`src/rtl/rnbip_pkg.sv`:
```
// Shared opcode map, class ranges and controller state encoding for the
// RNBIP-2 control pipeline.
package rnbip_pkg;

  localparam logic [7:0] OP_NOP = 8'h00;

  // Unconditional taken transfers: JUD, JUA, CUD, CUA, RTU
  localparam logic [7:0] TT_UNC_LO = 8'h03;
  localparam logic [7:0] TT_UNC_HI = 8'h07;

  // Flag-qualified transfers: JCD, JCA, CCD+CCA, RTC
  localparam logic [7:0] TT_JCD_LO = 8'h08;
  localparam logic [7:0] TT_JCD_HI = 8'h0F;
  localparam logic [7:0] TT_JCA_LO = 8'h28;
  localparam logic [7:0] TT_JCA_HI = 8'h2F;
  localparam logic [7:0] TT_CC_LO  = 8'h30;
  localparam logic [7:0] TT_CC_HI  = 8'h3F;
  localparam logic [7:0] TT_RTC_LO = 8'h48;
  localparam logic [7:0] TT_RTC_HI = 8'h4F;

  // Register-writing memory ops: LDA rn, POP rn
  localparam logic [7:0] LU_PROD_LO = 8'h71;
  localparam logic [7:0] LU_PROD_HI = 8'h7F;

  // Consumers of rn: NOT, INC, DCR, STA+PSH, ALU block
  localparam logic [7:0] LU_NOT_LO = 8'h20;
  localparam logic [7:0] LU_NOT_HI = 8'h27;
  localparam logic [7:0] LU_INC_LO = 8'h40;
  localparam logic [7:0] LU_INC_HI = 8'h47;
  localparam logic [7:0] LU_DCR_LO = 8'h50;
  localparam logic [7:0] LU_DCR_HI = 8'h57;
  localparam logic [7:0] LU_STP_LO = 8'h61;
  localparam logic [7:0] LU_STP_HI = 8'h6F;
  localparam logic [7:0] LU_ALU_LO = 8'h80;
  localparam logic [7:0] LU_ALU_HI = 8'hEF;

  typedef enum logic [1:0] {ST_RUN, ST_FLUSH, ST_WAIT} state_t;

  function automatic logic in_rng(input logic [7:0] op, input logic [7:0] lo,
                                  input logic [7:0] hi);
    return (op >= lo) && (op <= hi);
  endfunction

endpackage

```
`src/rtl/hazard_classify.sv`:
```
// Combinational decode of the execute/decode opcode pair into taken-transfer
// and load-use hazard hits.
module hazard_classify
  import rnbip_pkg::*;
(
  input  logic [7:0] id_opcode,
  input  logic [7:0] ex_opcode,
  input  logic       ex_flag,
  output logic       tt_hit,
  output logic       lu_hit
);

  logic w_tt_unc, w_tt_cond, w_lu_prod, w_lu_cons;

  assign w_tt_unc  = in_rng(ex_opcode, TT_UNC_LO, TT_UNC_HI);
  assign w_tt_cond = in_rng(ex_opcode, TT_JCD_LO, TT_JCD_HI) |
                     in_rng(ex_opcode, TT_JCA_LO, TT_JCA_HI) |
                     in_rng(ex_opcode, TT_CC_LO,  TT_CC_HI)  |
                     in_rng(ex_opcode, TT_RTC_LO, TT_RTC_HI);
  assign tt_hit    = w_tt_unc | (w_tt_cond & ex_flag);

  assign w_lu_prod = in_rng(ex_opcode, LU_PROD_LO, LU_PROD_HI);
  assign w_lu_cons = in_rng(id_opcode, LU_NOT_LO, LU_NOT_HI) |
                     in_rng(id_opcode, LU_INC_LO, LU_INC_HI) |
                     in_rng(id_opcode, LU_DCR_LO, LU_DCR_HI) |
                     in_rng(id_opcode, LU_STP_LO, LU_STP_HI) |
                     in_rng(id_opcode, LU_ALU_LO, LU_ALU_HI);
  // rn is encoded in the low three opcode bits for both producer and consumer
  assign lu_hit    = w_lu_prod & w_lu_cons & (id_opcode[2:0] == ex_opcode[2:0]);

endmodule

```
`src/rtl/pipe_hazard_ctrl.sv`:
```
// Front-end advance/hold/bubble controller: flushes on taken transfers,
// stalls one cycle on load-use, and holds through external memory waits.
module pipe_hazard_ctrl
  import rnbip_pkg::*;
#(
  parameter int FLUSH_DEPTH = 2,
  parameter int CNT_W       = 16
) (
  input  logic             clk,
  input  logic             rst_n,
  input  logic [7:0]       id_opcode,
  input  logic [7:0]       ex_opcode,
  input  logic             ex_flag,
  input  logic             ext_hold,
  output logic             pc_hold,
  output logic             ifid_hold,
  output logic             ex_bubble,
  output logic             flush_active,
  output logic [CNT_W-1:0] perf_cnt
);

  localparam logic [1:0] FCNT_INIT = 2'(FLUSH_DEPTH - 1);

  state_t           r_state;
  logic [1:0]       r_fcnt;
  logic [CNT_W-1:0] r_perf;
  logic             w_tt, w_lu;

  hazard_classify u_cls (
    .id_opcode (id_opcode),
    .ex_opcode (ex_opcode),
    .ex_flag   (ex_flag),
    .tt_hit    (w_tt),
    .lu_hit    (w_lu)
  );

  // Gated by rst_n so reset forces quiet outputs whatever the inputs do
  always_comb begin
    pc_hold      = 1'b0;
    ifid_hold    = 1'b0;
    ex_bubble    = 1'b0;
    flush_active = 1'b0;
    if (rst_n) begin
      case (r_state)
        ST_RUN: begin
          if (w_tt) begin
            ex_bubble    = 1'b1;
            flush_active = 1'b1;
          end else if (w_lu) begin
            pc_hold   = 1'b1;
            ifid_hold = 1'b1;
            ex_bubble = 1'b1;
          end else if (ext_hold) begin
            pc_hold   = 1'b1;
            ifid_hold = 1'b1;
          end
        end
        ST_FLUSH: begin
          ex_bubble    = 1'b1;
          flush_active = 1'b1;
        end
        ST_WAIT: begin
          pc_hold   = ext_hold;
          ifid_hold = ext_hold;
        end
        default: ;
      endcase
    end
  end

  always_ff @(posedge clk or negedge rst_n) begin
    if (!rst_n) begin
      r_state <= ST_RUN;
      r_fcnt  <= 2'd0;
      r_perf  <= '0;
    end else begin
      case (r_state)
        ST_RUN: begin
          if (w_tt) begin
            if (FLUSH_DEPTH > 1) begin
              r_state <= ST_FLUSH;
              r_fcnt  <= FCNT_INIT;
            end
          end else if (!w_lu && ext_hold) begin
            r_state <= ST_WAIT;
          end
        end
        ST_FLUSH: begin
          r_fcnt <= r_fcnt - 2'd1;
          if (r_fcnt == 2'd1) r_state <= ST_RUN;
        end
        ST_WAIT: begin
          if (!ext_hold) r_state <= ST_RUN;
        end
        default: r_state <= ST_RUN;
      endcase
      if ((pc_hold || ex_bubble) && (r_perf != {CNT_W{1'b1}}))
        r_perf <= r_perf + CNT_W'(1);
    end
  end

  assign perf_cnt = r_perf;

endmodule
```
`config.mk`:
```
export PLATFORM = asap7
export DESIGN_NAME = pipe_hazard_ctrl
export DESIGN_NICKNAME = d
export VERILOG_FILES = /design/src/rtl/rnbip_pkg.sv /design/src/rtl/hazard_classify.sv /design/src/rtl/pipe_hazard_ctrl.sv
export SDC_FILE = /design/constraint.sdc
export NUM_CORES = 1
export LEC_CHECK = 0
export BUFFER_PORTS_ARGS = -buffer_cell BUFx2_ASAP7_75t_R
export CORE_ASPECT_RATIO = 1.25
export CORE_MARGIN = 0.5
export CORE_UTILIZATION = 45
export CORNER = BC
export DETAILED_ROUTE_END_ITERATION = 8
export GPL_ROUTABILITY_DRIVEN = 0
export MAX_ROUTING_LAYER = M5
export PLACE_DENSITY = 0.79
export SKIP_LAST_GASP = 1
export SYNTH_ARGS = -nofsm -noshare
export SYNTH_HDL_FRONTEND = slang
export SYNTH_HIERARCHICAL = 1
export SYNTH_MINIMUM_KEEP_SIZE = 0
export SYNTH_SLANG_ARGS = --single-unit
```
`constraint.sdc`:
```
# times in ps, capacitances in fF
create_clock -name clk -period 215 [get_ports clk]
set_input_delay 21.5 -clock clk [delete_from_list [all_inputs] [get_ports clk]]
set_output_delay 21.5 -clock clk [all_outputs]
set_load 10 [all_outputs]
```
* Yosys cells after proc, flatten, opt, wreduce, memory -nomap -nowiden *
Index checks and enable logic that the tools add are counted.
Widths: inputs -> output; s select.

word-level totals
  register bits after elaboration = 20
  output and inout port bits = 20

cells by class
  muxes and demuxes = 19
  eq/ne operators = 9
  reduce and logical (&&, ||, !) cells = 19
  bitwise logic cells = 11
  add/subtract/negate cells = 2
  order comparisons = 22

operator list
  cell                   count
  $ge 8x7->1 const B     5
  $le 8x7->1 const B     5
  $ge 8x6->1 const B     3
  $le 8x6->1 const B     3
  $add 16x1->16 const B  1
  $ne 16x16->1 const B   1
  $logic_and 1x1->1      13
  $mux 2                 5
  $mux 1                 9
  $ge 8x2->1 const B     1
  $ge 8x4->1 const B     1
  $ge 8x8->1 const B     1
  $le 8x3->1 const B     1
  $le 8x4->1 const B     1
  $le 8x8->1 const B     1
  $or 1x1->1             8
  $pmux 1 s2             3
  $pmux 2 s3             1
  $eq 2x1->1 const B     2
  $ne 2x2->1 const B     2
  $pmux 2 s2             1
  $and 1x1->1            3
  $eq 3x3->1             1
  $ne 3x2->1 const B     1
  9 further kinds        9

* Logic depth before layout (Yosys ltp) *
Gate-level depths: netlist of the first run.

  depth after elaboration = 14
  gate-level depth with buffers = 10

* Hierarchy *
Netlist of the first run, hierarchy kept.

modules (own cells, without submodules)
  module            area each (µm²)  cells each  times used
  pipe_hazard_ctrl  16.082           108         1
  hazard_classify   2.552            28          1

* Least setup slack after synthesis of the first run *
No wires, ideal clock.

  kind = input -> register
  start point = in ex_opcode[7]
  end point = reg r_perf[11] (netlist: perf_cnt[11])
  path slack = -14.0 ps
  path buffers = 0
  cell stages on the path = 9
  arrival time = 213.0 ps
  cells stage by stage = INVx1 AND4x1 OA21x2 AND5x1 OAI21x1 OA211x2 OR5x1 OR4x1 XNOR2x1

RTL lines
  element                                   RTL line                RTL
  start, declared                           pipe_hazard_ctrl.sv:12  input logic [7:0] ex_opcode,
  $ge 8x7->1 or $le 8x7->1 (tied branches)  rnbip_pkg.sv:41         return (op >= lo) && (op <= hi);
  $logic_and 1x1->1 (*)                     rnbip_pkg.sv:41
  $and 1x1->1 (*) (2 in series)             hazard_classify.sv:29   assign lu_hit = w_lu_prod & w_lu_cons & (id_opcode[2:0] == ex_opcode[2:0]);
  via w_lu                                  pipe_hazard_ctrl.sv:27  logic w_tt, w_lu;
  $mux 1                                    pipe_hazard_ctrl.sv:49  end else if (w_lu) begin
  $mux 1                                    pipe_hazard_ctrl.sv:46  if (w_tt) begin
  $pmux 1 s2                                pipe_hazard_ctrl.sv:44  case (r_state)
  $mux 1                                    pipe_hazard_ctrl.sv:43  if (rst_n) begin
  $logic_or 1x1->1 (*)                      pipe_hazard_ctrl.sv:97  if ((pc_hold || ex_bubble) && (r_perf != {CNT_W{1'b1}}))
  $logic_and 1x1->1 (*)                     pipe_hazard_ctrl.sv:97
  end signal, assigned                      pipe_hazard_ctrl.sv:98  r_perf <= r_perf + CNT_W'(1);
  end, declared                             pipe_hazard_ctrl.sv:26  logic [CNT_W-1:0] r_perf;

Mark *: on every way through the listed nets, which the timed path passes. The rest lies on a longest branch.
A chain may end at the register's enable or synchronous reset.

* Worst setup path after layout of the first run *
  start point = in ex_opcode[0]
  end point = out ifid_hold

RTL lines
  element                                   RTL line                RTL
  $ge 8x7->1 or $le 8x7->1 (tied branches)  rnbip_pkg.sv:41
  $logic_and 1x1->1                         rnbip_pkg.sv:41
  $and 1x1->1                               hazard_classify.sv:29
  $and 1x1->1 (*)                           hazard_classify.sv:29
  via w_lu                                  pipe_hazard_ctrl.sv:27
  $mux 1 (*)                                pipe_hazard_ctrl.sv:49
  $mux 1 (*)                                pipe_hazard_ctrl.sv:46
  $pmux 1 s2 (*)                            pipe_hazard_ctrl.sv:44
  $mux 1 (*)                                pipe_hazard_ctrl.sv:43
  end, declared                             pipe_hazard_ctrl.sv:16  output logic ifid_hold,

Marked as above.

==> flow_summary.json, run 1 <==
{
  "tightest_slew_ps": 37.3,
  "ys_seq_area_frac": 0.407,
  "core-area_sq_um": 39.8,
  "drive_gt1_frac": 0.432,
  "rows": 26,
  "synthTopCellsByArea": "DFFASRHQNx1 41%, XNOR2x2 11%, INVx1 6.3%",
  "routed-via-count": 1433,
  "finalCriticalPeriod_ps": 212,
  "initial_core_util": 0.468,
  "synth_top_cell_area_share": 0.407,
  "ant_nets": 0,
  "path_clk_slew_ps": 23,
  "place_hpwl_microns": 308,
  "setup_viol": 0,
  "grt-ovfl-total": 0,
  "grt_pass1_vias": 1472,
  "cts_num_sinks": 20,
  "yosysUniqueCellTypes": 28,
  "firstDrtPassIters": 2,
  "layout_commonest_cell": "BUFx2",
  "start_kind": "input port",
  "insertion_delay_ps": 34,
  "h-tree-depth": 1,
  "synthCells": 136,
  "grt_pass1_wl_microns": 600,
  "ff2ff_setup_slack_ps": 13,
  "viasPerCell": 5.41,
  "syn-cell-area_sq_um": 18.6,
  "p_leak_uw": 0.0134,
  "numCtsBuffers": 3,
  "die_area_sq_um": 55.4,
  "grt_max_degree": 14,
  "crit_path_end_kind": "output port",
  "dr.first_iter.drc_count": 10,
  "grt_usage": 0.109,
  "arrival_ps": 190,
  "wl_microns": 348,
  "fmax_mhz": 4720,
  "syn_to_final_growth_pct": 37.6,
  "rsz0062_at_grt": "yes",
  "fillerInstances": 217,
  "cts_setup_buffers": 0,
  "final_cell_mix": "44 x BUFx2, 27 x INVx1, 20 x DFFASRHQNx1, 20 x TIEHIx1, 17 x BUFx3",
  "cts_buffer_depth": 2,
  "m2Wirelength_microns": 120,
  "wl_per_cell_microns": 1.31,
  "synth_top_cell_by_area": "DFFASRHQNx1",
  "slew_headroom": 0.883,
  "dpl_cell_area_sq_um": 25.0,
  "power_uw": 700,
  "nNetsFinal": 234,
  "port_buffers": 39,
  "drc_errors": 0,
  "die_w_microns": 6.76,
  "post-route-period-util": 0.985,
  "m4_length_microns": 19,
  "status": "completed",
  "drv_slew": 0,
  "root_buffer": "BUFx2",
  "io_pins": 40,
  "min_path_type": "in2reg",
  "final_hold_viol_count": 0,
  "power.density_mw_per_mm2": 27300,
  "vdd_ir_drop_max_mv": 13.4,
  "critPathKind": "in2out",
  "synth_area_per_cell_sq_um": 0.137,
  "fin_skew_ps": 3.18,
  "fin_area_sq_um": 25.6,
  "drv_cap": 0,
  "yosys_warnings": 33,
  "antenna_cells": 0,
  "required_ps": 194,
  "cp_max_fo": 3,
  "synth-seq-cells": 20,
  "route.m3.wl_microns": 201,
  "cts_tree": "done",
  "die_h_microns": 8.19
}
[worst max-delay path: stages]
cell and delay, ps:
BUFx2 14, AND2x4 14, AO21x1 11, OA21x2 16, AND5x2 31, BUFx3 15
AO21x1 13, AND4x1 26, BUFx2 28
[path summary, 6_finish.rpt]
kind | startpoint | cells past startpoint | to
worst max-delay path | ex_opcode[0] | 9 | ifid_hold
worst min-delay path | ext_hold | 3 | r_state[1]$_DFFE_PN0P_
worst max register to register | perf_cnt[10]$_DFFE_PN0P_ | 5 | perf_cnt[14]$_DFFE_PN0P_
worst min register to register | perf_cnt[15]$_DFFE_PN0P_ | 1 | perf_cnt[15]$_DFFE_PN0P_
max in group asynchronous | rst_n | 3 | perf_cnt[6]$_DFFE_PN0P_
min in group asynchronous | rst_n | 3 | perf_cnt[15]$_DFFE_PN0P_
[state kept, by name, summed over array words and instances (netlist names)]
register and count:
perf_cnt 16, r_fcnt 2, r_state 2
[repair_timing]
item                                    CTS  global route
gates resized for setup                   0             1
endpoints found under the hold margin     8             0
endpoints found under the setup margin    0             1
hold buffers                              3             0
[cells by family (layout without fill, tap and decap cells)]
group                  count (synthesis)  count (layout)  synth area share
flip-flops                            20              20             0.407
AO/OA/AOI/OAI                         21              21             0.125
AND/OR/NAND/NOR                       48              48             0.247
buffers and inverters                 31              89            0.0876
other                                  1              20           0.00235
XOR/XNOR                              15              15             0.131
[per-layer routing]
layer / up-vias / part of all wire / global-route usage
M5: 0 / 0.020 / 0.0221
M7: - / 0 / -
M3: 67 / 0.58 / 0.197
M2: 769 / 0.34 / 0.171
M6: 0 / 0 / -
M1: 584 / - / -
M4: 13 / 0.055 / 0.0134
[metrics by stage]
step / instances / hold slack (ps) / util / TNS [ps] / worst slack [ps]
after floorplan: 155 / 4.60 / - / -39.7 / -8.92
after global placement: 258 / 26.3 / 0.628 / -285 / -26.3
after detailed placement: 258 / 26.4 / 0.628 / -340 / -30.8
after CTS: 265 / 10.2 / 0.644 / 0 / 4.29
after global routing: 265 / 9.54 / 0.644 / -0.0748 / -0.0748
final: 265 / 10.9 / 0.644 / 0 / 3.12
[area by class of cell]
class / instances / area (sq um) / share of cell area
tie cells: 20 / 0.875 / 0.0341
repair buffers: 58 / 4.48 / 0.175
inverters: 27 / 1.18 / 0.0461
clock buffers: 4 / 0.394 / 0.0154
well taps: 52 / 1.52 / 0.0592
flip-flops and latches: 20 / 7.58 / 0.296
multi-input cells: 84 / 9.61 / 0.375
[synth_stat cells]
cell and count:
AND2x2 3, AND3x1 5, AND4x1 2, AND5x1 1, AO21x1 5, AO221x2 1
AOI21x1 2, AOI22x1 1, BUFx2 1, BUFx3 1, BUFx6f 2, DFFASRHQNx1 20
INVx1 27, NAND2x1 3, NOR2x1 5, NOR2x2 1, NOR3x1 1, OA211x2 2
OA21x2 5, OAI21x1 4, OAI22x1 1, OR2x2 4, OR3x1 11, OR4x1 9
OR5x1 3, TIEHIx1 1, XNOR2x1 2, XNOR2x2 13
[power breakdown]
part / switching, uW / leakage (uW) / total, uW / internal (uW)
logic: 239 / 0.0108 / 389 / 150
registers: 39.4 / 0.00238 / 229 / 190
clock network: 42.1 / 0.000283 / 81.9 / 39.8
total: 320 / 0.0134 / 700 / 380
No activity file was read; power rests on OpenSTA's default activity.
==> inputs of run 2 (changes only) <==
--- a/config.mk
+++ b/config.mk
@@ -5,15 +5,14 @@
 export SDC_FILE = /design/constraint.sdc
 export NUM_CORES = 1
 export LEC_CHECK = 0
-export BUFFER_PORTS_ARGS = -buffer_cell BUFx2_ASAP7_75t_R
 export CORE_ASPECT_RATIO = 1.25
 export CORE_MARGIN = 0.5
 export CORE_UTILIZATION = 45
 export CORNER = BC
 export DETAILED_ROUTE_END_ITERATION = 8
+export DONT_BUFFER_PORTS = 1
 export GPL_ROUTABILITY_DRIVEN = 0
 export MAX_ROUTING_LAYER = M5
-export PLACE_DENSITY = 0.79
 export SKIP_LAST_GASP = 1
 export SYNTH_ARGS = -nofsm -noshare
 export SYNTH_HDL_FRONTEND = slang
==> constraint.sdc (replaced) <==
# times in ps, capacitances in fF
create_clock -name clk -period 260 [get_ports clk]
set_input_delay 26 -clock clk [delete_from_list [all_inputs] [get_ports clk]]
set_output_delay 26 -clock clk [all_outputs]
set_load 10 [all_outputs]
==> run 2 against run 1 <==
Setup slack improved by 38 ps. Utilization shrank 11 points. Non-clock buffer count is 52 lower. Worst hold slack lost 5.5 ps. First-iteration DRC count grew to 3.9 times the previous value. Clock power shrank 31%. Critical endpoint is now perf_cnt[14]$_DFFE_PN0P_. Power decreased by 28%. Design area decreased by 17%. Final cell count shrank 20%. Via count down 11%. Global-route usage shrank 1.3 points.
==> flow_summary.json, run 2 (same netlist as run 1, synthesis figures left out) <==
{
  "cts_buffer_depth": 2,
  "path_clk_slew_ps": 28,
  "final_cell_mix": "27 x INVx1, 20 x DFFASRHQNx1, 20 x TIEHIx1",
  "stdcell_count": 213,
  "fin_skew_ps": 3.53,
  "drv_slew": 0,
  "grt_pass1_vias": 1291,
  "power.density_mw_per_mm2": 23600,
  "holdWs_ps": 5.41,
  "r2r_start": "perf_cnt[0]$_DFFE_PN0P_",
  "cts_num_sinks": 20,
  "initial_core_util": 0.468,
  "port_buffers": 0,
  "crit_path_end": "perf_cnt[14]$_DFFE_PN0P_",
  "syn_to_final_growth_pct": 14.2,
  "setup_viol": 0,
  "insertion_delay_ps": 35,
  "start_kind": "flip-flop",
  "post-route-period-util": 0.843,
  "firstDrtPassIters": 3,
  "nNetsFinal": 182,
  "place_hpwl_microns": 249,
  "h-tree-depth": 1,
  "numCtsBuffers": 3,
  "drv_cap": 0,
  "antenna_cells": 0,
  "grt-ovfl-total": 0,
  "grt_max_degree": 21,
  "tightest_slew_ps": 76.8,
  "slew_headroom": 0.760,
  "required_ps": 282,
  "fin_area_sq_um": 21.3,
  "die_area_sq_um": 55.4,
  "viasPerCell": 5.97,
  "drive_gt1_frac": 0.242,
  "wl_per_cell_microns": 1.48,
  "grt_pass1_wl_microns": 531,
  "cts_resized": 0,
  "largest_reg_flops": 16,
  "p_leak_uw": 0.0103,
  "arrival_ps": 242,
  "wl_microns": 316,
  "routed-via-count": 1271,
  "dpl_cell_area_sq_um": 20.7,
  "final_hold_viol_count": 0,
  "critPathKind": "reg2reg",
  "hold_path_depth": 3,
  "tns_ps": 0,
  "die_w_microns": 6.76,
  "cts_tree": "done",
  "cp_max_fo": 6,
  "core-area_sq_um": 39.8,
  "vdd_ir_drop_max_mv": 9.52,
  "finalCriticalPeriod_ps": 219,
  "io_pins": 40,
  "ff2ff_path_depth": 5,
  "dp_cells": 205,
  "rsz0062_at_grt": "no",
  "die_h_microns": 8.19,
  "ff2ff_setup_slack_ps": 41,
  "min_path_type": "in2reg",
  "cts_setup_buffers": 0,
  "r2r-end": "perf_cnt[14]$_DFFE_PN0P_",
  "grt_usage": 0.0964,
  "ant_nets": 0,
  "crit_path_end_kind": "flip-flop",
  "startpoint": "perf_cnt[0]$_DFFE_PN0P_",
  "status": "completed",
  "drc_errors": 0,
  "root_buffer": "BUFx2",
  "layout_commonest_cell": "INVx1",
  "power_uw": 503,
  "fmax_mhz": 4560,
  "dr.first_iter.drc_count": 39,
  "rows": 26
}
-- run 2: changes by cell type in the layout (fill, tap and decap cells not counted), sizes merged --
cell,change
BUF,-53
INV,+1
-- run 2: worst min-delay path by stage --
stage / start / end
2_1_floorplan: rst_n / perf_cnt[0]$_DFFE_PN0P_
3_3_place_gp: rst_n / perf_cnt[6]$_DFFE_PN0P_
6_report: rst_n / perf_cnt[15]$_DFFE_PN0P_
4_1_cts: rst_n / perf_cnt[15]$_DFFE_PN0P_
5_1_grt: rst_n / perf_cnt[15]$_DFFE_PN0P_
3_5_place_dp: rst_n / perf_cnt[6]$_DFFE_PN0P_
-- run 2: routing by layer --
metal / global-route usage / routed length, microns / vias up
M1: - / - / 480
M6: - / 0 / 0
M4: 0.0214 / 27 / 22
M3: 0.158 / 162 / 75
M5: 0.0304 / 17 / 0
M7: - / 0 / -
M2: 0.151 / 108 / 694
-- run 2: metrics by stage --
stage / setup slack (ps) / util
after floorplan: 26.5 / -
after global placement: 19.3 / 0.520
after detailed placement: 16.9 / 0.520
after CTS: 41.5 / 0.535
after global routing: 35.3 / 0.535
final: 40.8 / 0.535
-- run 2: layout make-up --
cell class	instances	area, sq um
well taps	52	1.52
clock buffers	3	0.219
inverters	27	1.18
tie cells	20	0.875
flip-flops and latches	20	7.58
fillers	238	18.5
multi-input cells	84	9.37
repair buffers	6	0.467
clock inverters	1	0.0729
-- run 2: what timing repair did --
action / 4_1_cts / 5_1_grt
endpoints found under the setup margin: 0 / 0
endpoints found under the hold margin: 21 / 0
hold buffers: 4 / 0
-- run 2: critical path: stages, from the launching register on --
cell and delay [ps]:
DFFASRHQNx1 60, OR4x1 35, OR4x1 39, OR3x1 30, NOR3x1 16, XNOR2x2 24
-- run 2: power by group --
part	switching, uW	internal (uW)
logic	169	79.0
registers	41.3	157
clock network	38.9	17.9
==> inputs of run 3 (changes only) <==
==> constraint.sdc (replaced) <==
# times in ps, capacitances in fF
create_clock -name clk -period 190 [get_ports clk]
set_input_delay 19 -clock clk [delete_from_list [all_inputs] [get_ports clk]]
set_output_delay 19 -clock clk [all_outputs]
set_load 10 [all_outputs]
==> run 3 against run 2 <==
The flow now finishes with violations (setup timing). Design area grew 17%. Die area unchanged. Final cell count up 17%. Power up 57%. Critical path type unchanged.
==> flow_summary.json, run 3 (same netlist as run 1, synthesis figures left out) <==
{
  "status": "complete, but fails checks",
  "violations": "setup timing",
  "worstSetupPathDepth": 5,
  "share_comb_of_total_power": 0.593,
  "start_kind": "flip-flop",
  "use_m4": 0.0245,
  "final_cell_mix": "38 x BUFx3, 27 x INVx1, 20 x DFFASRHQNx1, 20 x TIEHIx1, 13 x XNOR2x2",
  "cts_tree": "done",
  "initial_core_util": 0.468,
  "power.share.sequential": 0.320,
  "cp_max_fo": 4,
  "dpl_cell_area_sq_um": 23.6,
  "viasPerCell": 5.56,
  "ff2ff_path_depth": 5,
  "die_area_sq_um": 55.4,
  "worst-path-buf-inv": 0,
  "power.internal_uw": 430,
  "cts_num_sinks": 20,
  "crit_path_end_kind": "flip-flop",
  "path_delay_family": "simple AND/OR/NAND/NOR gates",
  "holdWs_ps": 4.53,
  "power_uw": 788,
  "layout_commonest_cell": "BUFx3",
  "required_ps": 211,
  "tns_ps": -11.1,
  "setup_viol": 6,
  "core-area_sq_um": 39.8,
  "grt_max_degree": 21,
  "grt-ovfl-total": 0,
  "numCtsBuffers": 3,
  "drive_gt1_frac": 0.399,
  "slew_headroom": 0.796,
  "wl_per_cell_microns": 1.40,
  "min_path_type": "in2async",
  "die_w_microns": 6.76,
  "p_sw_frac": 0.454,
  "post-route-period-util": 1.04,
  "slowest_delay_ps": 46,
  "dr.first_iter.drc_count": 21,
  "finalCriticalPeriod_ps": 197,
  "m2_usage": 0.155,
  "rsz0062_at_grt": "yes",
  "rows": 26,
  "syn_to_final_growth_pct": 34.0,
  "critPathKind": "reg2reg",
  "wl_microns": 351,
  "setup_ws_ps": -6.74,
  "die_h_microns": 8.19,
  "grt_pass1_vias": 1451,
  "cts_buffer_depth": 2,
  "final_hold_viol_count": 0,
  "grt_pass1_wl_microns": 570,
  "largest_reg_flops": 16,
  "multiInputGateArea_sq_um": 9.83,
  "drc_errors": 0,
  "startpoint": "perf_cnt[3]$_DFFE_PN0P_",
  "grt_usage": 0.105,
  "cp_slowest_cell": "DFFASRHQNx1",
  "power.density_mw_per_mm2": 31600,
  "fmax_mhz": 5080,
  "fin_area_sq_um": 25.0,
  "port_buffers": 0,
  "fin_skew_ps": 3.07,
  "tightest_slew_ps": 65.2,
  "layout.area.seq_sq_um": 7.58,
  "antenna_cells": 0,
  "place_hpwl_microns": 276,
  "firstDrtPassIters": 4,
  "h-tree-depth": 1,
  "vdd_ir_drop_max_mv": 13.0,
  "drv_cap": 0,
  "path_clk_slew_ps": 25,
  "nNetsFinal": 220,
  "top_usage_layer": "M3",
  "gr-usage-m3": 0.181,
  "p_leak_uw": 0.0139,
  "r2r_start": "perf_cnt[3]$_DFFE_PN0P_",
  "fillerInstances": 236,
  "arrival_ps": 218,
  "io_pins": 40,
  "root_buffer": "BUFx2",
  "pwr-share-clk": 0.087,
  "cp_cell_sequence": "OR4x1 > OR4x2 > OR3x1 > NOR3x1 > XNOR2x2",
  "insertion_delay_ps": 34,
  "routed-via-count": 1391,
  "ant_nets": 0,
  "p_sw_uw": 357,
  "drv_slew": 0
}
==> run 3: metal layers <==
metal / up-vias / wire [microns]
M1: 555 / -
M2: 740 / 109
M3: 74 / 197
M4: 22 / 28
M5: 0 / 17
M6: 0 / 0
M7: - / 0
==> run 3: worst paths after layout <==
path                                                  to  slack [ps]
worst max-delay path            perf_cnt[14]$_DFFE_PN0P_          -7
worst min-delay path             perf_cnt[3]$_DFFE_PN0P_           5
worst max register to register  perf_cnt[14]$_DFFE_PN0P_          -7
worst min register to register     r_fcnt[0]$_DFFE_PN0P_          45
max in group asynchronous          r_fcnt[0]$_DFFE_PN0P_         172
min in group clk                  r_state[1]$_DFFE_PN0P_           5
==> run 3: what timing repair did <==
action / in CTS / in global routing
setup buffers: 5 / 2
endpoints found under the setup margin: 16 / 17
resized for setup: 1 / 2
pin swaps: 5 / 6
hold buffers: 4 / 0
hold endpoints to repair: 21 / 0
gates cloned: 0 / 1
==> run 3: final cells by class <==
class                           count  share of cell area
Multi-Input combinational cell     85               0.394
Sequential cell                    20               0.304
Tie cell                           20              0.0350
Timing Repair Buffer               43               0.151
Clock buffer                        3             0.00876
Inverter                           27              0.0473
Tap cell                           52              0.0607
==> run 3: power groups by stage <==
stage                     logic, uW  registers, uW  clock network, uW
after floorplan                 333            266                  0
after detailed placement        445            260                  0
after global routing            481            255               72.6
final                           467            252               68.3
after CTS                       465            253               69.6
after global placement          443            258                  0
==> run 3: worst register-to-register path, stage by stage (launching register included) <==
cell         delay [ps]
DFFASRHQNx1          46
OR4x1                32
OR4x2                41
OR3x1                28
NOR3x1               13
XNOR2x2              23
==> run 3: metrics by stage <==
| stage | setup slack, ps | std cells | utilization |
|---|---|---|---|
| after floorplan | -31.4 | 155 | - |
| final | -6.74 | 250 | 0.627 |
| after global placement | -33.7 | 235 | 0.594 |
| after detailed placement | -36.0 | 235 | 0.594 |
| after CTS | -5.00 | 247 | 0.618 |
| after global routing | -10.0 | 250 | 0.627 |
